===== src/rtl/hub75_pkg.sv =====
// Shared definitions for the HUB75 panel-init arbiter: FSM state encoding,
// pin-bundle layout, idle (blank) pin levels and the state-to-mux mapping.
package hub75_pkg;

   typedef enum logic [1:0] {
      S_KICK   = 2'd0,
      S_RUN    = 2'd1,
      S_GUARD  = 2'd2,
      S_NORMAL = 2'd3
   } hub75_arb_state_e;

   typedef enum logic [1:0] {
      PIN_SEL_IDLE = 2'd0,
      PIN_SEL_INIT = 2'd1,
      PIN_SEL_DISP = 2'd2
   } hub75_pin_sel_e;

   // One HUB75 pin bundle; moved as a unit so sources can never mix.
   typedef struct packed {
      logic [2:0] rgb1;
      logic [2:0] rgb2;
      logic       latch;
      logic       mask_en;
      logic       pixclock;
   } hub75_pins_t;

   // Blank panel: no colour, no latch, no clock, outputs masked.
   localparam logic [2:0] HUB75_IDLE_RGB      = 3'b000;
   localparam logic       HUB75_IDLE_LATCH    = 1'b0;
   localparam logic       HUB75_IDLE_MASK_EN  = 1'b1;
   localparam logic       HUB75_IDLE_PIXCLOCK = 1'b0;

   localparam hub75_pins_t HUB75_IDLE_PINS = '{
      rgb1:     HUB75_IDLE_RGB,
      rgb2:     HUB75_IDLE_RGB,
      latch:    HUB75_IDLE_LATCH,
      mask_en:  HUB75_IDLE_MASK_EN,
      pixclock: HUB75_IDLE_PIXCLOCK
   };

   // Length of the init-sequencer reset pulse issued in S_KICK.
   localparam int KICK_CYCLES = 2;

   // Which source owns the pins while the FSM sits in a given state.
   function automatic hub75_pin_sel_e hub75_state_to_sel(input hub75_arb_state_e st);
      hub75_pin_sel_e sel;
      case (st)
         S_RUN:    sel = PIN_SEL_INIT;
         S_NORMAL: sel = PIN_SEL_DISP;
         default:  sel = PIN_SEL_IDLE;
      endcase
      return sel;
   endfunction

endpackage


===== src/rtl/hub75_pin_mux.sv =====
// Registered HUB75 pin multiplexer. The select picks the whole pin bundle
// from either the init sequencer, the display pipeline or the idle levels,
// and the chosen bundle appears on the pins one cycle later.
module hub75_pin_mux
   import hub75_pkg::*;
(
   input  logic           clk_in,
   input  logic           reset,
   input  hub75_pin_sel_e sel,
   input  hub75_pins_t    init_pins,
   input  hub75_pins_t    disp_pins,
   output hub75_pins_t    pins
);

   hub75_pins_t pins_reg;

   // Capture the selected bundle as a whole; reset parks the panel blank.
   always_ff @(posedge clk_in) begin
      if (reset) begin
         pins_reg <= HUB75_IDLE_PINS;
      end else begin
         case (sel)
            PIN_SEL_INIT: pins_reg <= init_pins;
            PIN_SEL_DISP: pins_reg <= disp_pins;
            default:      pins_reg <= HUB75_IDLE_PINS;
         endcase
      end
   end

   assign pins = pins_reg;

endmodule


===== src/rtl/hub75_init_arbiter.sv =====
// HUB75 panel-init arbiter. Kicks the panel-init sequencer, lets it drive the
// pins until it reports completion (or a timeout expires), blanks the panel
// for a guard interval and then hands the pins to the display pipeline.
// Optional feature macro: FM6126_REINIT_EN -- periodic re-initialisation,
// triggered on a frame boundary once REINIT_PERIOD cycles of display elapsed.
// Without the macro S_NORMAL is terminal until reset.
module hub75_init_arbiter
   import hub75_pkg::*;
#(
   parameter int GUARD_CYCLES   = 16,
   parameter int TIMEOUT_CYCLES = 4096,
   parameter int REINIT_PERIOD  = 1000000
)
(
   input  logic       clk_in,
   input  logic       reset,
   // panel-init sequencer
   input  logic [2:0] init_rgb1,
   input  logic [2:0] init_rgb2,
   input  logic       init_latch,
   input  logic       init_mask_en,
   input  logic       init_pixclock,
   input  logic       init_reset_notify,
   // display scan pipeline
   input  logic [2:0] disp_rgb1,
   input  logic [2:0] disp_rgb2,
   input  logic       disp_latch,
   input  logic       disp_mask_en,
   input  logic       disp_pixclock,
   input  logic       disp_frame_start,
   // HUB75 pins
   output logic [2:0] rgb1_out,
   output logic [2:0] rgb2_out,
   output logic       latch_out,
   output logic       mask_en,
   output logic       pixclock_out,
   // control / status
   output logic       init_reset,
   output logic       disp_reset,
   output logic       init_done,
   output logic       init_timeout
);

   localparam logic [15:0] TMO_LAST   = 16'(TIMEOUT_CYCLES - 1);
   localparam logic [7:0]  GUARD_LAST = 8'(GUARD_CYCLES - 1);
   localparam logic        KICK_LAST  = 1'(KICK_CYCLES - 1);

   hub75_arb_state_e state_reg;
   logic             kick_cnt_reg;
   logic [15:0]      tmo_cnt_reg;
   logic [7:0]       guard_cnt_reg;
   logic             init_reset_reg;
   logic             disp_reset_reg;
   logic             init_done_reg;
   logic             init_timeout_reg;
   logic             reinit_fire;

   hub75_pins_t      init_pins;
   hub75_pins_t      disp_pins;
   hub75_pins_t      pins;
   hub75_pin_sel_e   pin_sel;

`ifdef FM6126_REINIT_EN
   localparam logic [31:0] REINIT_LAST = 32'(REINIT_PERIOD - 1);

   logic [31:0] period_cnt_reg;

   // Re-init only at a frame boundary, once the period has elapsed.
   assign reinit_fire = (state_reg == S_NORMAL) &&
                        (period_cnt_reg >= REINIT_LAST) &&
                        disp_frame_start;

   // Period counter runs only while displaying; saturates rather than wraps.
   always_ff @(posedge clk_in) begin
      if (reset || (state_reg != S_NORMAL) || reinit_fire) begin
         period_cnt_reg <= 32'd0;
      end else if (period_cnt_reg != 32'hFFFF_FFFF) begin
         period_cnt_reg <= period_cnt_reg + 32'd1;
      end
   end
`else
   logic unused_reinit_inputs;

   assign reinit_fire          = 1'b0;
   assign unused_reinit_inputs = disp_frame_start & (REINIT_PERIOD > 0);
`endif

   // Sequencing FSM; every status output is registered alongside the state.
   always_ff @(posedge clk_in) begin
      if (reset) begin
         state_reg        <= S_KICK;
         kick_cnt_reg     <= 1'b0;
         tmo_cnt_reg      <= 16'd0;
         guard_cnt_reg    <= 8'd0;
         init_reset_reg   <= 1'b1;
         disp_reset_reg   <= 1'b1;
         init_done_reg    <= 1'b0;
         init_timeout_reg <= 1'b0;
      end else begin
         case (state_reg)
            S_KICK: begin
               init_reset_reg <= 1'b1;
               disp_reset_reg <= 1'b1;
               init_done_reg  <= 1'b0;
               if (kick_cnt_reg == KICK_LAST) begin
                  state_reg      <= S_RUN;
                  kick_cnt_reg   <= 1'b0;
                  tmo_cnt_reg    <= 16'd0;
                  init_reset_reg <= 1'b0;
               end else begin
                  kick_cnt_reg <= kick_cnt_reg + 1'b1;
               end
            end

            S_RUN: begin
               disp_reset_reg <= 1'b1;
               // Completion beats a coincident timeout.
               if (init_reset_notify) begin
                  state_reg        <= S_GUARD;
                  guard_cnt_reg    <= 8'd0;
                  init_reset_reg   <= 1'b1;
                  init_timeout_reg <= 1'b0;
               end else if (tmo_cnt_reg == TMO_LAST) begin
                  state_reg        <= S_GUARD;
                  guard_cnt_reg    <= 8'd0;
                  init_reset_reg   <= 1'b1;
                  init_timeout_reg <= 1'b1;
               end else if (tmo_cnt_reg != 16'hFFFF) begin
                  tmo_cnt_reg <= tmo_cnt_reg + 16'd1;
               end
            end

            S_GUARD: begin
               init_reset_reg <= 1'b1;
               if (guard_cnt_reg == GUARD_LAST) begin
                  state_reg      <= S_NORMAL;
                  disp_reset_reg <= 1'b0;
                  init_done_reg  <= 1'b1;
               end else begin
                  disp_reset_reg <= 1'b1;
                  if (guard_cnt_reg != 8'hFF) begin
                     guard_cnt_reg <= guard_cnt_reg + 8'd1;
                  end
               end
            end

            S_NORMAL: begin
               init_reset_reg <= 1'b1;
               if (reinit_fire) begin
                  state_reg      <= S_KICK;
                  kick_cnt_reg   <= 1'b0;
                  disp_reset_reg <= 1'b1;
                  init_done_reg  <= 1'b0;
               end else begin
                  disp_reset_reg <= 1'b0;
                  init_done_reg  <= 1'b1;
               end
            end

            default: begin
               state_reg <= S_KICK;
            end
         endcase
      end
   end

   // Gather the two sources into pin bundles for the mux.
   assign init_pins = '{
      rgb1:     init_rgb1,
      rgb2:     init_rgb2,
      latch:    init_latch,
      mask_en:  init_mask_en,
      pixclock: init_pixclock
   };

   assign disp_pins = '{
      rgb1:     disp_rgb1,
      rgb2:     disp_rgb2,
      latch:    disp_latch,
      mask_en:  disp_mask_en,
      pixclock: disp_pixclock
   };

   // The select follows the registered state, so the pins change owner only
   // on a state edge.
   assign pin_sel = hub75_state_to_sel(state_reg);

   hub75_pin_mux u_pin_mux (
      .clk_in    (clk_in),
      .reset     (reset),
      .sel       (pin_sel),
      .init_pins (init_pins),
      .disp_pins (disp_pins),
      .pins      (pins)
   );

   generate
      for (genvar gi = 0; gi < 3; gi++) begin : g_rgb
         assign rgb1_out[gi] = pins.rgb1[gi];
         assign rgb2_out[gi] = pins.rgb2[gi];
      end
   endgenerate

   assign latch_out    = pins.latch;
   assign mask_en      = pins.mask_en;
   assign pixclock_out = pins.pixclock;

   assign init_reset   = init_reset_reg;
   assign disp_reset   = disp_reset_reg;
   assign init_done    = init_done_reg;
   assign init_timeout = init_timeout_reg;

endmodule

===== config.mk =====
export PLATFORM = asap7
export DESIGN_NAME = hub75_init_arbiter
export DESIGN_NICKNAME = d
export VERILOG_FILES = /design/src/rtl/hub75_pkg.sv /design/src/rtl/hub75_pin_mux.sv /design/src/rtl/hub75_init_arbiter.sv
export SDC_FILE = /design/constraint.sdc
export NUM_CORES = 1
export LEC_CHECK = 0
export BUFFER_PORTS_ARGS = -buffer_cell BUFx2_ASAP7_75t_R
export CAP_MARGIN = 40
export CORE_MARGIN = 2
export CORE_UTILIZATION = 43
export CORNER = TC
export CTS_CLUSTER_SIZE = 10
export DETAILED_ROUTE_END_ITERATION = 6
export GPL_ROUTABILITY_DRIVEN = 0
export GPL_TIMING_DRIVEN = 0
export PLACE_DENSITY = 0.69
export SYNTH_ARGS = -nofsm -noshare
export SYNTH_HDL_FRONTEND = slang
export SYNTH_SLANG_ARGS = --single-unit

===== constraint.sdc =====
# times in ps, capacitances in fF
create_clock -name clk_in -period 355 [get_ports clk_in]
set_input_delay 0 -clock clk_in [delete_from_list [all_inputs] [get_ports clk_in]]
set_output_delay 0 -clock clk_in [all_outputs]
set_load 1 [all_outputs]

===== asap7_excerpts/config.mk =====
# From asap7/config.mk (excerpt)
# The design's config.mk overrides what is set with ?=.
export DONT_USE_CELLS          = *x1p*_ASAP7* *xp*_ASAP7*
export DONT_USE_CELLS          += SDF* ICG*
export PLACE_DENSITY ?= 0.60
export MIN_ROUTING_LAYER       ?= M2
export MIN_CLK_ROUTING_LAYER   ?= M4
export MAX_ROUTING_LAYER       ?= M7

===== asap7_excerpts/tech.lef =====
# From asap7/lef/asap7_tech_1x_201209.lef (excerpt)
LAYER M2
  TYPE ROUTING ;
  DIRECTION HORIZONTAL ;
  WIDTH 0.018 ;
  PITCH 0.045 0.036 ;
END M2
LAYER M3
  TYPE ROUTING ;
  DIRECTION VERTICAL ;
  PITCH 0.036 ;
  WIDTH 0.018 ;
END M3
LAYER M4
  TYPE ROUTING ;
  DIRECTION HORIZONTAL ;
  PITCH 0.048 ;
  WIDTH 0.024 ;
END M4
LAYER M5
  TYPE ROUTING ;
  DIRECTION VERTICAL ;
  PITCH 0.048 ;
  WIDTH 0.024 ;
END M5
LAYER M6
  TYPE ROUTING ;
  DIRECTION HORIZONTAL ;
  PITCH 0.064 ;
  WIDTH 0.032 ;
END M6
LAYER M7
  TYPE ROUTING ;
  DIRECTION VERTICAL ;
  PITCH 0.064 ;
  WIDTH 0.032 ;
  TYPE ROUTING ;
  DIRECTION VERTICAL ;
END M7
# From asap7/lef/asap7sc7p5t_28_R_1x_220121a.lef (excerpt)
SITE asap7sc7p5t
  CLASS CORE ;
  SIZE 0.054 BY 0.270 ;
END asap7sc7p5t

===== asap7_excerpts/setRC.tcl =====
# From asap7/setRC.tcl (excerpt)
# kohm/um and fF/um, for estimates until the routed wires are extracted.
set_layer_rc -layer M2 -resistance 4.62311E-02 -capacitance 1.84542E-01
set_layer_rc -layer M3 -resistance 3.63251E-02 -capacitance 1.53955E-01
set_layer_rc -layer M4 -resistance 2.03083E-02 -capacitance 1.89434E-01
set_layer_rc -layer M5 -resistance 1.93005E-02 -capacitance 1.71593E-01
set_layer_rc -layer M6 -resistance 1.18619E-02 -capacitance 1.76146E-01
set_layer_rc -layer M7 -resistance 1.25311E-02 -capacitance 1.47030E-01
set_wire_rc -signal -resistance 3.23151E-02 -capacitance 1.73323E-01
set_wire_rc -clock -resistance 5.13971E-02 -capacitance 1.44549E-01

===== asap7_excerpts/cells.lib =====
/* Excerpt of the cell library that the flow read, with its values unchanged. Cells: for some kinds
   of gate, the type with the most instances after synthesis (run 1). It also covers part of the
   worst setup path after layout (run 1). Some of that path's arcs have their delay table, with only
   the index points near the path's slews and loads. Further tables are examples, with their first
   few index points only. Units and nominal conditions, the same in each file, are given once.
   Everything else is left out. */
/* asap7/lib/NLDM/asap7sc7p5t_AO_RVT_TT_nldm_211120.lib.gz */
library (asap7sc7p5t_AO_RVT_TT_nldm_211120) {
  delay_model : table_lookup;
  capacitive_load_unit (1,ff);
  leakage_power_unit : "1pW";
  time_unit : "1ps";
  voltage_unit : "1V";
  nom_temperature : 25;
  nom_voltage : 0.7;
  operating_conditions (PVT_0P7V_25C) {
    process : 1;
    temperature : 25;
    voltage : 0.7;
  }
  lu_table_template (delay_template_7x7_x1) {
    variable_1 : input_net_transition;
    variable_2 : total_output_net_capacitance;
  }
  cell (AO211x2_ASAP7_75t_R) {
    area : 0.23328;
    pin (Y) {
      direction : output;
      function : "(A1 * A2) + (B) + (C)";
      max_capacitance : 92.16;
      timing () {
        related_pin : "A1";
        timing_sense : positive_unate;
        timing_type : combinational;
        cell_rise (delay_template_7x7_x1) {
          index_1 ("10, 20, 40, 80");
          index_2 ("1.44, 2.88, 5.76, 11.52");
          values ( \
            "28.5123, 32.4394, 39.0943, 51.1067", \
            "31.5624, 35.4667, 42.0946, 54.1228", \
            "38.0272, 41.8982, 48.5333, 60.5586", \
            "47.8781, 51.8491, 58.566, 70.6803" \
          );
        }
      }
    }
    pin (A1) {
      direction : input;
      capacitance : 0.904652;
      rise_capacitance : 0.889725;
      fall_capacitance : 0.904652;
    }
    pin (A2) {
      direction : input;
      capacitance : 0.85239;
      rise_capacitance : 0.844793;
      fall_capacitance : 0.85239;
    }
    pin (B) {
      direction : input;
      capacitance : 0.820134;
      rise_capacitance : 0.806436;
      fall_capacitance : 0.820134;
    }
    pin (C) {
      direction : input;
      capacitance : 0.859869;
      rise_capacitance : 0.859869;
      fall_capacitance : 0.858046;
    }
  }
}
/* asap7/lib/NLDM/asap7sc7p5t_INVBUF_RVT_TT_nldm_220122.lib.gz */
library (asap7sc7p5t_INVBUF_RVT_TT_nldm_211120) {
  lu_table_template (delay_template_7x7_x1) {
    variable_1 : input_net_transition;
    variable_2 : total_output_net_capacitance;
  }
  cell (BUFx6f_ASAP7_75t_R) {
    area : 0.1458;
    pin (Y) {
      direction : output;
      function : "A";
      max_capacitance : 184.32;
      timing () {
        related_pin : "A";
        timing_sense : positive_unate;
        timing_type : combinational;
        cell_fall (delay_template_7x7_x1) {
          index_1 ("20, 40");
          index_2 ("5.76, 11.52");
          values ( \
            "23.4789, 27.2467", \
            "29.6023, 33.501" \
          );
        }
      }
    }
    pin (A) {
      direction : input;
      capacitance : 1.20287;
      rise_capacitance : 1.20169;
      fall_capacitance : 1.20287;
    }
  }
  cell (INVx1_ASAP7_75t_R) {
    area : 0.04374;
    leakage_power () {
      value : 51.1588;
    }
    pin (Y) {
      direction : output;
      function : "!A";
      max_capacitance : 46.08;
    }
    pin (A) {
      direction : input;
      capacitance : 0.619928;
      rise_capacitance : 0.619928;
      fall_capacitance : 0.619647;
    }
  }
}
/* asap7/lib/NLDM/asap7sc7p5t_SEQ_RVT_TT_nldm_220123.lib */
library (asap7sc7p5t_SEQ_RVT_TT_nldm_220123) {
  lu_table_template (delay_template_7x7) {
    variable_1 : input_net_transition;
    variable_2 : total_output_net_capacitance;
  }
  power_lut_template (passive_power_template_7x1) {
    variable_1 : input_transition_time;
  }
  cell (DFFHQNx1_ASAP7_75t_R) {
    area : 0.2916;
    leakage_power () {
      value : 229.737;
    }
    pin (QN) {
      direction : output;
      function : "IQN";
      max_capacitance : 46.08;
      timing () {
        related_pin : "CLK";
        timing_sense : non_unate;
        timing_type : rising_edge;
        cell_fall (delay_template_7x7) {
          index_1 ("20, 40, 80");
          index_2 ("2.88, 5.76");
          values ( \
            "63.9543, 76.3841", \
            "69.5821, 82.014", \
            "77.3232, 89.7627" \
          );
        }
      }
    }
    pin (CLK) {
      direction : input;
      capacitance : 0.474736;
      rise_capacitance : 0.474467;
      fall_capacitance : 0.474736;
      internal_power () {
        when : "(!D * !QN)";
        fall_power (passive_power_template_7x1) {
          index_1 ("5, 10");
          values ( \
            "0.573837, 0.570405" \
          );
        }
      }
    }
    pin (D) {
      direction : input;
      capacitance : 0.558822;
      rise_capacitance : 0.558822;
      fall_capacitance : 0.555706;
    }
    ff (IQN,IQNN) {
      clocked_on : "CLK";
      next_state : "!D";
    }
  }
}
/* asap7/lib/NLDM/asap7sc7p5t_SIMPLE_RVT_TT_nldm_211120.lib.gz */
library (asap7sc7p5t_SIMPLE_RVT_TT_nldm_211120) {
  lu_table_template (delay_template_7x7_x1) {
    variable_1 : input_net_transition;
    variable_2 : total_output_net_capacitance;
  }
  cell (AND2x2_ASAP7_75t_R) {
    area : 0.08748;
    leakage_power () {
      value : 149.786;
    }
    pin (Y) {
      direction : output;
      function : "(A * B)";
      max_capacitance : 92.16;
    }
    pin (A) {
      direction : input;
      capacitance : 0.483326;
      rise_capacitance : 0.483326;
      fall_capacitance : 0.470103;
    }
    pin (B) {
      direction : input;
      capacitance : 0.526322;
      rise_capacitance : 0.526025;
      fall_capacitance : 0.526322;
    }
  }
  cell (NOR3x2_ASAP7_75t_R) {
    area : 0.2916;
    pin (Y) {
      direction : output;
      function : "(!A * !B * !C)";
      max_capacitance : 92.16;
      timing () {
        related_pin : "C";
        timing_sense : negative_unate;
        timing_type : combinational;
        cell_rise (delay_template_7x7_x1) {
          index_1 ("10, 20");
          index_2 ("2.88, 5.76");
          values ( \
            "16.6431, 22.4165", \
            "19.035, 24.8371" \
          );
        }
      }
    }
    pin (A) {
      direction : input;
      capacitance : 2.66285;
      rise_capacitance : 2.66285;
      fall_capacitance : 2.65501;
    }
    pin (B) {
      direction : input;
      capacitance : 2.60414;
      rise_capacitance : 2.50222;
      fall_capacitance : 2.60414;
    }
    pin (C) {
      direction : input;
      capacitance : 2.40228;
      rise_capacitance : 2.28919;
      fall_capacitance : 2.40228;
    }
  }
}

# Use of the excerpt's cells after synthesis (run 1)
# synth_cells_by_type
cell_type	n	total_area_um2
INVx1	43	1.881
DFFHQNx1	40	11.664
AND2x2	20	1.750
BUFx6f	6	0.875
AO211x2	3	0.700
NOR3x2	1	0.292
other types (26)	152	16.053
total	265	33.213

# Worst setup path after layout (run 1), arc by arc
# With extracted wires. A load is pins plus wire; the timer also models wire resistance, so a delay can differ from the table's value at that load.
# layout_launch
path_kind	register to register
launch_clk_at_ps	55.8
# layout_path_arcs
cell_type	pins	edge_in_out	wire_delay_in_ps	input_transition_ps	fanout	load_fF	cell_delay_ps	t_out_ps
DFFHQNx1	CLK to QN	rise to fall	0.0	41.9	5	3.36	71.9	127.7
OR5x1	C to Y	fall to fall	0.3	38.8	1	1.45	54.4	182.4
BUFx6f	A to Y	fall to fall	0.2	21.8	7	7.22	24.7	207.2
NOR3x2	C to Y	fall to rise	1.0	14.0	5	4.37	20.3	228.5
AO211x2	A1 to Y	rise to rise	0.7	37.0	7	5.61	46.7	276.0
BUFx6f	A to Y	rise to rise	1.0	32.2	10	8.66	26.8	303.8
AO221x1	B1 to Y	rise to rise	1.8	19.1	2	1.33	30.5	336.1
OA211x2	B to Y	rise to rise	0.1	19.1	1	0.81	28.5	364.7
# layout_capture
arrival_time_ps	364.8
t_required_ps	399.6
setup_slack_ps	34.8

==> metrics.json, run 1 <==
{
  "status": {"value": "finished clean"},
  "skew": {"value": 5.21, "unit": "ps"},
  "grt_use_total": {"value": 0.0528},
  "worstSetupPathType": {"value": "register to register"},
  "finalHoldViolations": {"value": 0},
  "die_outline_width": {"value": 12.8, "unit": "um"},
  "fin_nets": {"value": 357},
  "yosysUniqueCellTypes": {"value": 32},
  "dr.first_iter.drc_count": {"value": 47},
  "insertedDiodeCount": {"value": 0},
  "dp_hpwl": {"value": 513, "unit": "um"},
  "timing.max_cap.violations": {"value": 0},
  "cts_made_buffers": {"value": 5},
  "grt_setup_unrepaired": {"value": "false"},
  "clock.fmax": {"value": 3120, "unit": "MHz"},
  "via_count": {"value": 2710},
  "boundaryPins": {"value": 35},
  "drc": {"value": 0},
  "clkSlewWorstSetupHoldPaths": {"value": 43, "unit": "ps"},
  "timing.critical_path.from_type": {"value": "register"},
  "detailed_route_wl": {"value": 717, "unit": "um"},
  "synth_top_cell_area_share": {"value": 0.351},
  "postSynthRegisterBits": {"value": 40},
  "cp.arrival": {"value": 365, "unit": "ps"},
  "insertion_delay": {"value": 56, "unit": "ps"},
  "core-area": {"value": 72.8, "unit": "um2"},
  "worst_slew_pin_slew": {"value": 78.6, "unit": "ps"},
  "drive_gt1_frac": {"value": 0.420},
  "final.hold.worst_slack": {"value": 1.80, "unit": "ps"},
  "top_area_cells_in_the_synthesized_netlist": {"value": "DFFHQNx1, INVx1, AND2x2"},
  "largest_reg_flops": {"value": 16},
  "synth.most_common_cell": {"value": "INVx1"},
  "pin_count_of_the_biggest_net_entering_global_routing": {"value": 15},
  "syn_avg_cell_area": {"value": 0.125, "unit": "um2"},
  "p_per_area": {"value": 7950, "unit": "mW/mm2"},
  "clock_tree.buffer_depth": {"value": 2},
  "cts-root-buf": {"value": "BUFx2"},
  "timing.critical_path.to_type": {"value": "register"},
  "hold_path.class": {"value": "input port to register"},
  "synthFlopType": {"value": "DFFHQNx1"},
  "finalCritPeriodShare": {"value": 0.902},
  "leakagePower": {"value": 36.6, "unit": "nW"},
  "vdd.ir_drop.worst": {"value": 0.00265, "unit": "V"},
  "clock_tree_from_tritoncts": {"value": "done"},
  "grt_first_pass_wirelength": {"value": 1.14, "unit": "mm"},
  "syn-cell-area": {"value": 33.2, "unit": "um2"},
  "fillerInstances": {"value": 368},
  "die-height": {"value": 12.8, "unit": "um"},
  "finalSetupViolations": {"value": 0},
  "finalCoreUtilization": {"value": 0.558},
  "layout-area-overhead-vs-synth": {"value": 22.3, "unit": "%"},
  "detail_route.first_pass.iterations": {"value": 4},
  "postSynth.asyncResetShare": {"value": 0},
  "effective_utilization_at_floorplan": {"value": 0.456},
  "die_area": {"value": 164, "unit": "um2"},
  "maxSlewViolCount": {"value": 0},
  "grt.overflow.total": {"value": 0},
  "ys_seq_area_frac": {"value": 0.351},
  "most_used_standard_cells_in_the_synthesized_netlist": {"value": "INVx1, DFFHQNx1, AND2x2, OR3x1, AO21x1"},
  "port_buffers": {"value": 32},
  "fin_setup_tns": {"value": 0, "unit": "ps"},
  "avgViaCountPerCell": {"value": 6.81},
  "final-seq-area": {"value": 11.7, "unit": "um2"},
  "postSynthCellCount": {"value": 265},
  "final_period_minus_worst_setup_slack": {"value": 320, "unit": "ps"},
  "cp_max_fo": {"value": 10},
  "cts_resized": {"value": 0},
  "grt_pass1_vias": {"value": 2414},
  "synth_nets": {"value": 287},
  "synth_largest_area_cell": {"value": "DFFHQNx1"},
  "routed_wire_length_per_instance": {"value": 1.80, "unit": "um"},
  "core.rowCount": {"value": 31},
  "cts.sinks": {"value": 40},
  "antenna_left": {"value": 0},
  "worst_ep_required": {"value": 400, "unit": "ps"},
  "yosysWarningCount": {"value": 1},
  "relSlewSlack": {"value": 0.754},
  "multiInputGateArea": {"value": 17.9, "unit": "um2"},
  "cts_htree_levels": {"value": 2}
}
where the power goes:
group | internal [mW] | switching [mW]
Sequential | 0.140 | 0.00273
Combinational | 0.0428 | 0.0417
Clock | 0.0455 | 0.0503
through the flow:
| stage | instances | instance area [um2] | setup slack, ps | power [mW] |
|---|---|---|---|---|
| CTS | 398 | 40.6 | 39.6 | 0.323 |
| detailed placement | 359 | 37.4 | 44.3 | 0.225 |
| floorplan | 265 | 33.2 | 63.9 | 0.210 |
| global placement | 359 | 37.4 | 43.0 | 0.225 |
| global route | 398 | 40.6 | 28.2 | 0.331 |
| finish | 398 | 40.6 | 34.8 | 0.323 |
final timing paths:
kind | startpoint | endpoint | slack, ps | cells after the start
max | tmo_cnt_reg[5] | tmo_cnt_reg[8] | 35 | 7
min reg2reg | guard_cnt_reg[3] | guard_cnt_reg[3] | 58 | 1
max reg2reg | tmo_cnt_reg[5] | tmo_cnt_reg[8] | 35 | 7
min | reset | guard_cnt_reg[4] | 2 | 4
cell usage in the layout, fill, tap and decap left out, types with 5 or more instances in the layout:
| cell type | Yosys | routed |
|---|---|---|
| AO21x1 | 16 | 16 |
| AND2x2 | 20 | 20 |
| OR4x1 | 6 | 6 |
| INVx1 | 43 | 43 |
| BUFx6f | 6 | 6 |
| DFFHQNx1 | 40 | 40 |
| OR2x2 | 6 | 6 |
| BUFx2 | 10 | 78 |
| AO221x1 | 10 | 10 |
| OA21x2 | 7 | 7 |
| AOI211x1 | 5 | 5 |
| NAND2x1 | 7 | 7 |
| AO32x1 | 10 | 10 |
| OA211x2 | 11 | 11 |
| NOR2x1 | 8 | 8 |
| OR3x1 | 20 | 20 |
| AND3x1 | 9 | 9 |
cell type report:
type,count,area share
Clock buffer,6,0.0197
Clock inverter,2,0.00467
Multi-Input combinational cell,164,0.440
Timing Repair Buffer,63,0.113
Buffer,18,0.0442
Tap cell,62,0.0445
Sequential cell,40,0.287
Inverter,43,0.0463
layer usage:
layer | vias to the layer above | part of all wire | track usage | wire [um]
M5 | 0 | 0.047 | 0.0183 | 34
M6 | 0 | 0 | 0 | 0
M4 | 37 | 0.073 | 0.0128 | 52
M7 | - | 0 | 0 | 0
M3 | 165 | 0.50 | 0.108 | 355
M2 | 1425 | 0.38 | 0.116 | 274
M1 | 1083 | - | - | -
logic make-up (layout without fill, tap and decap cells):
logic type             Yosys count  in the layout  share of synthesized area
AND/OR/NAND/NOR                 93             93                      0.270
AO/OA/AOI/OAI                   70             70                      0.263
buffers and inverters           61            132                      0.111
flip-flops                      40             40                      0.351
XOR/XNOR                         1              1                    0.00483
worst max-delay path, stage by stage, from the launching register on:
cell and delay (ps):
DFFHQNx1 72, OR5x1 54, BUFx6f 25, NOR3x2 20, AO211x2 47, BUFx6f 27
AO221x1 31, OA211x2 29
what timing repair did:
| action | in CTS | in global routing |
|---|---|---|
| endpoints found under the hold margin | 17 | 0 |
| setup buffers | 0 | 0 |
| hold buffers | 31 | 0 |
No activity file was read; power rests on OpenSTA's default activity.
==> run 2, diff against run 1 <==
BUFFER_PORTS_ARGS = -buffer_cell BUFx4_ASAP7_75t_R   (was -buffer_cell BUFx2_ASAP7_75t_R)
clock period = 300 ps   (was 355 ps; I/O delays follow)
==> run 2 against run 1 <==
Net effect: largest cell class unchanged; combinational power up 28%; sequential power up 19%; maximum frequency up 7.3%; clock skew up 0.11 ps; routed wire length up 2.4%; sequential share of layout area down 1.3 points; die area unchanged; non-clock buffer count up 13; clock-buffer cell count unchanged; global-route usage up 0.24 points; power up 12%; hold slack worse by 0.055 ps.
==> metrics.json, run 2 (synthesis results as in run 1) <==
{
  "avgViaCountPerCell": {"value": 6.72, "change": "was 6.81"},
  "route.m4.wl": {"value": 68, "unit": "um", "change": "was 52 um"},
  "routed_wire_length_per_instance": {"value": 1.79, "unit": "um", "change": "was 1.80 um"},
  "finalSetupViolations": {"value": 0, "change": "unchanged"},
  "fin_setup_tns": {"value": 0, "unit": "ps", "change": "unchanged"},
  "core.rowCount": {"value": 31, "change": "unchanged"},
  "largest_reg_flops": {"value": 16, "change": "unchanged"},
  "worst_slew_pin_slew": {"value": 76.5, "unit": "ps", "change": "was 78.6 ps"},
  "skew": {"value": 5.32, "unit": "ps", "change": "was 5.21 ps"},
  "finalCritPeriodShare": {"value": 0.995, "change": "was 0.902"},
  "drive_gt1_frac": {"value": 0.447, "change": "was 0.420"},
  "dp_hpwl": {"value": 509, "unit": "um", "change": "was 513 um"},
  "clock_tree.buffer_depth": {"value": 2, "change": "unchanged"},
  "setup_slack_at_placement": {"value": -10.3, "unit": "ps", "change": "was 44.3 ps"},
  "die_area": {"value": 164, "unit": "um2", "change": "unchanged"},
  "clkSlewWorstSetupHoldPaths": {"value": 41, "unit": "ps", "change": "was 43 ps"},
  "dr.first_iter.drc_count": {"value": 68, "change": "was 47"},
  "fillerInstances": {"value": 385, "change": "was 368"},
  "final_area": {"value": 42.5, "unit": "um2", "change": "was 40.6 um2"},
  "maxSlewViolCount": {"value": 0, "change": "unchanged"},
  "cp_max_fo": {"value": 7, "change": "was 10"},
  "clock.fmax": {"value": 3350, "unit": "MHz", "change": "was 3120 MHz"},
  "worstSetupPathType": {"value": "register to register", "change": "unchanged"},
  "comb_power_share": {"value": 0.300, "change": "was 0.262"},
  "effective_utilization_at_floorplan": {"value": 0.456, "change": "unchanged"},
  "timing.max_cap.violations": {"value": 0, "change": "unchanged"},
  "clock_tree_from_tritoncts": {"value": "done", "change": "unchanged"},
  "drc": {"value": 0, "change": "unchanged"},
  "m2_length": {"value": 265, "unit": "um", "change": "was 274 um"},
  "layout_common_cells": {"value": "BUFx2, INVx1, DFFHQNx1", "change": "unchanged"},
  "cts_htree_levels": {"value": 2, "change": "unchanged"},
  "detailed_route_wl": {"value": 734, "unit": "um", "change": "was 717 um"},
  "grt_setup_unrepaired": {"value": "true", "change": "was false"},
  "core-area": {"value": 72.8, "unit": "um2", "change": "unchanged"},
  "place_area": {"value": 38.3, "unit": "um2", "change": "was 37.4 um2"},
  "via_count": {"value": 2760, "change": "was 2,710"},
  "internal-power": {"value": 0.250, "unit": "mW", "change": "was 0.228 mW"},
  "clock_power_share": {"value": 0.232, "change": "was 0.297"},
  "leakagePower": {"value": 41.3, "unit": "nW", "change": "was 36.6 nW"},
  "m3_length": {"value": 366, "unit": "um", "change": "was 355 um"},
  "detail_route.first_pass.iterations": {"value": 4, "change": "unchanged"},
  "worst_ep_required": {"value": 355, "unit": "ps", "change": "was 400 ps"},
  "p_per_area": {"value": 8470, "unit": "mW/mm2", "change": "was 7950 mW/mm2"},
  "fin_ws": {"value": 1.60, "unit": "ps", "change": "was 34.8 ps"},
  "pin_count_of_the_biggest_net_entering_global_routing": {"value": 14, "change": "was 15"},
  "timing.critical_path.to_type": {"value": "register", "change": "unchanged"},
  "die-height": {"value": 12.8, "unit": "um", "change": "unchanged"},
  "insertedDiodeCount": {"value": 0, "change": "unchanged"},
  "boundaryPins": {"value": 35, "change": "unchanged"},
  "grt.overflow.total": {"value": 0, "change": "unchanged"},
  "fin_total_pwr": {"value": 0.360, "unit": "mW", "change": "was 0.323 mW"},
  "finalHoldViolations": {"value": 0, "change": "unchanged"},
  "cp.arrival": {"value": 353, "unit": "ps", "change": "was 365 ps"},
  "seq_power_share": {"value": 0.468, "change": "was 0.441"},
  "most_common_cell_after_layout_fill_and_taps_aside": {"value": "BUFx2", "change": "unchanged"},
  "die_outline_width": {"value": 12.8, "unit": "um", "change": "unchanged"},
  "timing.critical_path.from_type": {"value": "register", "change": "unchanged"},
  "cts.sinks": {"value": 40, "change": "unchanged"},
  "fin_nets": {"value": 370, "change": "was 357"},
  "final_period_minus_worst_setup_slack": {"value": 298, "unit": "ps", "change": "was 320 ps"},
  "p_switching": {"value": 0.110, "unit": "mW", "change": "was 0.0947 mW"},
  "grt_first_pass_wirelength": {"value": 1.20, "unit": "mm", "change": "was 1.14 mm"},
  "vdd.ir_drop.worst": {"value": 0.00215, "unit": "V", "change": "was 0.00265 V"},
  "cts-root-buf": {"value": "BUFx2", "change": "unchanged"},
  "switching_share": {"value": 0.307, "change": "was 0.294"},
  "layout-area-overhead-vs-synth": {"value": 28.0, "unit": "%", "change": "was 22.3%"},
  "grt_pass1_vias": {"value": 2565, "change": "was 2,414"},
  "hold_path.class": {"value": "input port to register", "change": "unchanged"},
  "cts_made_buffers": {"value": 5, "change": "unchanged"},
  "relSlewSlack": {"value": 0.761, "change": "was 0.754"},
  "finalCoreUtilization": {"value": 0.584, "change": "was 0.558"},
  "insertion_delay": {"value": 56, "unit": "ps", "change": "about the same"},
  "antenna_left": {"value": 0, "change": "unchanged"},
  "status": {"value": "finished clean", "change": "unchanged"},
  "port_buffers": {"value": 32, "change": "unchanged"},
  "grt_use_total": {"value": 0.0552, "change": "was 0.0528"}
}
[run 2: layer usage]
metal,share of wire,global-route usage,vias up
M7,0,0,-
M6,0,0,0
M5,0.045,0.0200,0
M4,0.093,0.0133,31
M3,0.50,0.115,174
M2,0.36,0.119,1446
M1,-,-,1109
[run 2: critical path, cell delays in order, from the launching register on]
cell and delay [ps]:
DFFHQNx1 63, OR5x1 54, BUFx6f 24, OR3x1 37, OR4x1 47, OA211x2 40, OA211x2 32
[run 2: timing repair]
item	CTS	global route
hold endpoints to repair	17	0
hold buffers	31	0
setup buffers	7	4
cloned	1	1
pin swaps	1	5
endpoints found under the setup margin	15	13
gates resized for setup	1	2
[run 2: power by group through the flow]
stage / combinational (mW) / sequential (mW) / clock [mW]
after global routing: 0.113 / 0.169 / 0.0885
after detailed placement: 0.0948 / 0.176 / 0
after CTS: 0.107 / 0.169 / 0.0850
after global placement: 0.0948 / 0.176 / 0
final: 0.108 / 0.169 / 0.0836
after floorplan: 0.0734 / 0.176 / 0
[run 2: layout make-up]
type	count	area, um2	share of cell area
multi-input combinational	164	17.9	0.421
sequential	40	11.7	0.274
timing repair buffer	76	6.75	0.159
inverter	43	1.90	0.0446
buffer	18	1.85	0.0436
tap	62	1.81	0.0425
clock buffer	6	0.481	0.0113
clock inverter	2	0.175	0.00412
[run 2: worst paths after layout]
path,from,endpoint,slack [ps],depth (start not counted)
max,tmo_cnt_reg[6],tmo_cnt_reg[11],2,6
min,reset,guard_cnt_reg[4],2,4
max reg2reg,tmo_cnt_reg[6],tmo_cnt_reg[11],2,6
min reg2reg,guard_cnt_reg[3],guard_cnt_reg[3],59,1
[run 2: stage by stage]
step	hold slack (ps)	cells
finish	1.74	411
global route	0.432	411
CTS	0.334	406
detailed placement	48.3	359
global placement	48.1	359
floorplan	22.1	265
==> run 3, diff against run 2 <==
BUFFER_PORTS_ARGS = -buffer_cell BUFx3_ASAP7_75t_R   (was -buffer_cell BUFx4_ASAP7_75t_R)
SYNTH_HIERARCHICAL = 1   (was default)
SYNTH_MINIMUM_KEEP_SIZE = 0   (was default)
==> run 3 against run 2 <==
Net effect: the run now ends with negative setup slack unresolved; final area increased by 6.1%; routed wire length increased by 11%; clock-buffer cell count increased by 1; critical endpoint is now tmo_cnt_reg[14]; sequential power about the same; die area increased by 3.6%; final cell count increased by 4.6%; critical path depth unchanged.
==> metrics.json, run 3 <==
{
  "fin_ws": {"value": -1.67, "unit": "ps", "change": "was 1.60 ps"},
  "m3_length": {"value": 421, "unit": "um", "change": "was 366 um"},
  "detail_route.first_pass.iterations": {"value": 4, "change": "unchanged"},
  "rr_startpoint": {"value": "tmo_cnt_reg[1]", "change": "was tmo_cnt_reg[6]"},
  "rr_worst_depth": {"value": 6, "change": "unchanged"},
  "min_delay_path_depth": {"value": 4, "change": "unchanged"},
  "relSlewSlack": {"value": 0.781, "change": "was 0.761"},
  "skew": {"value": 5.69, "unit": "ps", "change": "was 5.32 ps"},
  "final_period_minus_worst_setup_slack": {"value": 302, "unit": "ps", "change": "was 298 ps"},
  "worst_path_buf_inv": {"value": 1, "change": "unchanged"},
  "layout_common_cells": {"value": "BUFx2, BUFx3, INVx1", "change": "was BUFx2, INVx1, DFFHQNx1"},
  "drc": {"value": 0, "change": "unchanged"},
  "p_per_area": {"value": 9360, "unit": "mW/mm2", "change": "was 8470 mW/mm2"},
  "place_area": {"value": 39.8, "unit": "um2", "change": "was 38.3 um2"},
  "clock_tree_from_tritoncts": {"value": "done", "change": "unchanged"},
  "worst_slew_pin_slew": {"value": 70.1, "unit": "ps", "change": "was 76.5 ps"},
  "ys_seq_area_frac": {"value": 0.334, "change": "was 0.351"},
  "die_outline_width": {"value": 13.0, "unit": "um", "change": "was 12.8 um"},
  "final_area": {"value": 45.1, "unit": "um2", "change": "was 42.5 um2"},
  "placed_cells_incl_taps": {"value": 365, "change": "was 359"},
  "postSynthRegisterBits": {"value": 40, "change": "unchanged"},
  "effective_utilization_at_floorplan": {"value": 0.454, "change": "was 0.456"},
  "crit_chain": {"value": "OR4x1 -> BUFx6f -> OR4x2 -> OA21x2 -> OA211x2 -> OA221x2", "change": "was OR5x1 -> BUFx6f -> OR3x1 -> OR4x1 -> OA211x2 -> OA211x2"},
  "finalCritPeriodShare": {"value": 1.01, "change": "was 0.995"},
  "cpLargestDelayFamily": {"value": "compound AO/OA/AOI/OAI gates", "change": "was simple AND/OR/NAND/NOR gates"},
  "core-area": {"value": 77.0, "unit": "um2", "change": "was 72.8 um2"},
  "dr.first_iter.drc_count": {"value": 111, "change": "was 68"},
  "die_area": {"value": 169, "unit": "um2", "change": "was 164 um2"},
  "postSynthCellCount": {"value": 268, "change": "was 265"},
  "die-height": {"value": 13.0, "unit": "um", "change": "was 12.8 um"},
  "fin_nets": {"value": 387, "change": "was 370"},
  "synth.most_common_cell": {"value": "INVx1", "change": "unchanged"},
  "grt_setup_unrepaired": {"value": "true", "change": "unchanged"},
  "postSynth.asyncResetShare": {"value": 0, "change": "unchanged"},
  "clock_tree.buffer_depth": {"value": 2, "change": "unchanged"},
  "syn-cell-area": {"value": 34.9, "unit": "um2", "change": "was 33.2 um2"},
  "synth_nets": {"value": 290, "change": "was 287"},
  "port_buffers": {"value": 33, "change": "was 32"},
  "crit_path_top_delay_cell": {"value": "DFFHQNx1", "change": "unchanged"},
  "timing.critical_path.from_type": {"value": "register", "change": "unchanged"},
  "clkSlewWorstSetupHoldPaths": {"value": 39, "unit": "ps", "change": "was 41 ps"},
  "timing.critical_path.slowest_cell_delay": {"value": 63, "unit": "ps", "change": "about the same"},
  "most_used_standard_cells_in_the_synthesized_netlist": {"value": "INVx1, DFFHQNx1, AO32x1", "change": "was INVx1, DFFHQNx1, AND2x2, OR3x1, AO21x1"},
  "grt_pass1_vias": {"value": 2766, "change": "was 2,565"},
  "cp_max_fo": {"value": 8, "change": "was 7"},
  "vdd.ir_drop.worst": {"value": 0.00311, "unit": "V", "change": "was 0.00215 V"},
  "hold_path.class": {"value": "input port to register", "change": "unchanged"},
  "maxSlewViolCount": {"value": 0, "change": "unchanged"},
  "via_count": {"value": 2886, "change": "was 2,760"},
  "cts.sinks": {"value": 40, "change": "unchanged"},
  "top_area_cells_in_the_synthesized_netlist": {"value": "DFFHQNx1, AO211x2, INVx1", "change": "was DFFHQNx1, INVx1, AND2x2"},
  "worst_r2r_endpoint": {"value": "tmo_cnt_reg[14]", "change": "was tmo_cnt_reg[11]"},
  "hold_path_startpoint": {"value": "disp_mask_en", "change": "was reset"},
  "cts_made_buffers": {"value": 5, "change": "unchanged"},
  "grt_use_total": {"value": 0.0589, "change": "was 0.0552"},
  "cp.arrival": {"value": 354, "unit": "ps", "change": "was 353 ps"},
  "cts-root-buf": {"value": "BUFx2", "change": "unchanged"},
  "largest_reg_flops": {"value": 16, "change": "unchanged"},
  "boundaryPins": {"value": 35, "change": "unchanged"},
  "r2r_slack": {"value": -2, "unit": "ps", "change": "was 2 ps"},
  "synth_largest_area_cell": {"value": "DFFHQNx1", "change": "unchanged"},
  "routed_wire_length_per_instance": {"value": 1.89, "unit": "um", "change": "was 1.79 um"},
  "insertedDiodeCount": {"value": 0, "change": "unchanged"},
  "finalSetupViolations": {"value": 1, "change": "was 0"},
  "clock.fmax": {"value": 3310, "unit": "MHz", "change": "was 3350 MHz"},
  "final_cells": {"value": 430, "change": "was 411"},
  "violations": {"value": "negative setup slack"},
  "timing.max_cap.violations": {"value": 0, "change": "unchanged"},
  "m2_length": {"value": 277, "unit": "um", "change": "was 265 um"},
  "antenna_left": {"value": 0, "change": "unchanged"},
  "drive_gt1_frac": {"value": 0.514, "change": "was 0.447"},
  "worstSetupPathType": {"value": "register to register", "change": "unchanged"},
  "detailed_route_wl": {"value": 812, "unit": "um", "change": "was 734 um"},
  "dp_hpwl": {"value": 558, "unit": "um", "change": "was 509 um"},
  "synthFlopType": {"value": "DFFHQNx1", "change": "unchanged"},
  "route.m4.wl": {"value": 56, "unit": "um", "change": "was 68 um"},
  "grt.overflow.total": {"value": 0, "change": "unchanged"},
  "layout-area-overhead-vs-synth": {"value": 29.1, "unit": "%", "change": "was 28.0%"},
  "yosysUniqueCellTypes": {"value": 40, "change": "was 32"},
  "finalHoldViolations": {"value": 0, "change": "unchanged"},
  "synth_top_cell_area_share": {"value": 0.334, "change": "was 0.351"},
  "hold_end": {"value": "u_pin_mux/pins[1]", "change": "was guard_cnt_reg[4]"},
  "leakagePower": {"value": 41.3, "unit": "nW", "change": "about the same"},
  "worst_ep_required": {"value": 352, "unit": "ps", "change": "was 355 ps"},
  "core.rowCount": {"value": 32, "change": "was 31"},
  "pin_count_of_the_biggest_net_entering_global_routing": {"value": 13, "change": "was 14"},
  "avgViaCountPerCell": {"value": 6.71, "change": "was 6.72"},
  "cts_htree_levels": {"value": 2, "change": "unchanged"},
  "most_common_cell_after_layout_fill_and_taps_aside": {"value": "BUFx2", "change": "unchanged"},
  "grt_first_pass_wirelength": {"value": 1.30, "unit": "mm", "change": "was 1.20 mm"},
  "timing.critical_path.to_type": {"value": "register", "change": "unchanged"},
  "yosysWarningCount": {"value": 33, "change": "was 1"},
  "status": {"value": "complete, but fails checks", "change": "was finished clean"},
  "insertion_delay": {"value": 55, "unit": "ps", "change": "was 56 ps"},
  "syn_avg_cell_area": {"value": 0.130, "unit": "um2", "change": "was 0.125 um2"}
}
## run 3: cell count changes after synthesis, moves of 4 or more
cell,delta
AO21x1,-10
OR3x1,-7
AND2x2,-6
AO211x2,+6
AO32x1,+5
OR4x2,+5
AO221x1,-4
AO32x2,+4
BUFx6f,-4
INVx1,+4
## run 3: cells by family (layout without fill, tap and decap cells)
family | Yosys count | after routing | synth area share
AND/OR/NAND/NOR | 84 | 84 | 0.234
AO/OA/AOI/OAI | 77 | 77 | 0.315
buffers and inverters | 66 | 164 | 0.113
flip-flops | 40 | 40 | 0.334
XOR/XNOR | 1 | 1 | 0.00459
## run 3: final cells by class
type | instances | area (um2)
Timing Repair Buffer | 90 | 7.28
Fill cell | 401 | 31.9
Sequential cell | 40 | 11.7
Multi-Input combinational cell | 162 | 19.6
Inverter | 48 | 2.16
Clock inverter | 1 | 0.0729
Tap cell | 64 | 1.87
Buffer | 18 | 1.88
Clock buffer | 7 | 0.642
## run 3: how the worst max path moves through the flow
stage               cells after the start         endpoint            from
finish                                  6  tmo_cnt_reg[14]  tmo_cnt_reg[1]
global route                            6  tmo_cnt_reg[14]  tmo_cnt_reg[0]
CTS                                     6  tmo_cnt_reg[14]  tmo_cnt_reg[2]
detailed placement                      7   tmo_cnt_reg[0]  tmo_cnt_reg[0]
global placement                        7   tmo_cnt_reg[0]  tmo_cnt_reg[0]
floorplan                               7   tmo_cnt_reg[1]  tmo_cnt_reg[0]
## run 3: tightest hold or removal path, delay by kind of cell
kind	cells	cell delay (ps)
buffers and inverters	2	28
AND/OR/NAND/NOR	1	13
AO/OA/AOI/OAI	1	16
## run 3: routing by layer
metal	up-vias	GRT usage	share of wire
M6	0	0	0
M7	-	0	0
M2	1518	0.118	0.34
M1	1163	-	-
M4	48	0.0119	0.069
M3	157	0.129	0.52
M5	0	0.0254	0.069
## run 3: where the power goes
part	total (mW)	switching, mW	internal [mW]
registers	0.172	0.00310	0.169
clock network	0.0882	0.0527	0.0356
logic	0.162	0.0791	0.0831
## run 3: what timing repair did
item / 4_1_cts / 5_1_grt
hold endpoints to repair: 10 / 0
hold buffers: 45 / 0
setup buffers: 9 / 3
pin swaps: 3 / 5
cloned: 0 / 0
setup endpoints to repair: 26 / 21
gates resized for setup: 5 / 3
## run 3: metrics by stage
stage               TNS, ps   util  hold slack, ps  setup WS, ps  power, mW
finish                -1.67  0.586            1.54         -1.67      0.422
global route          -8.18  0.586          0.0912         -3.99      0.436
CTS                       0  0.581           0.273         0.285      0.418
detailed placement     -383  0.517            25.4         -25.8      0.321
global placement       -363  0.517            25.3         -26.4      0.321
floorplan             -29.1      -            5.73         -5.65      0.295
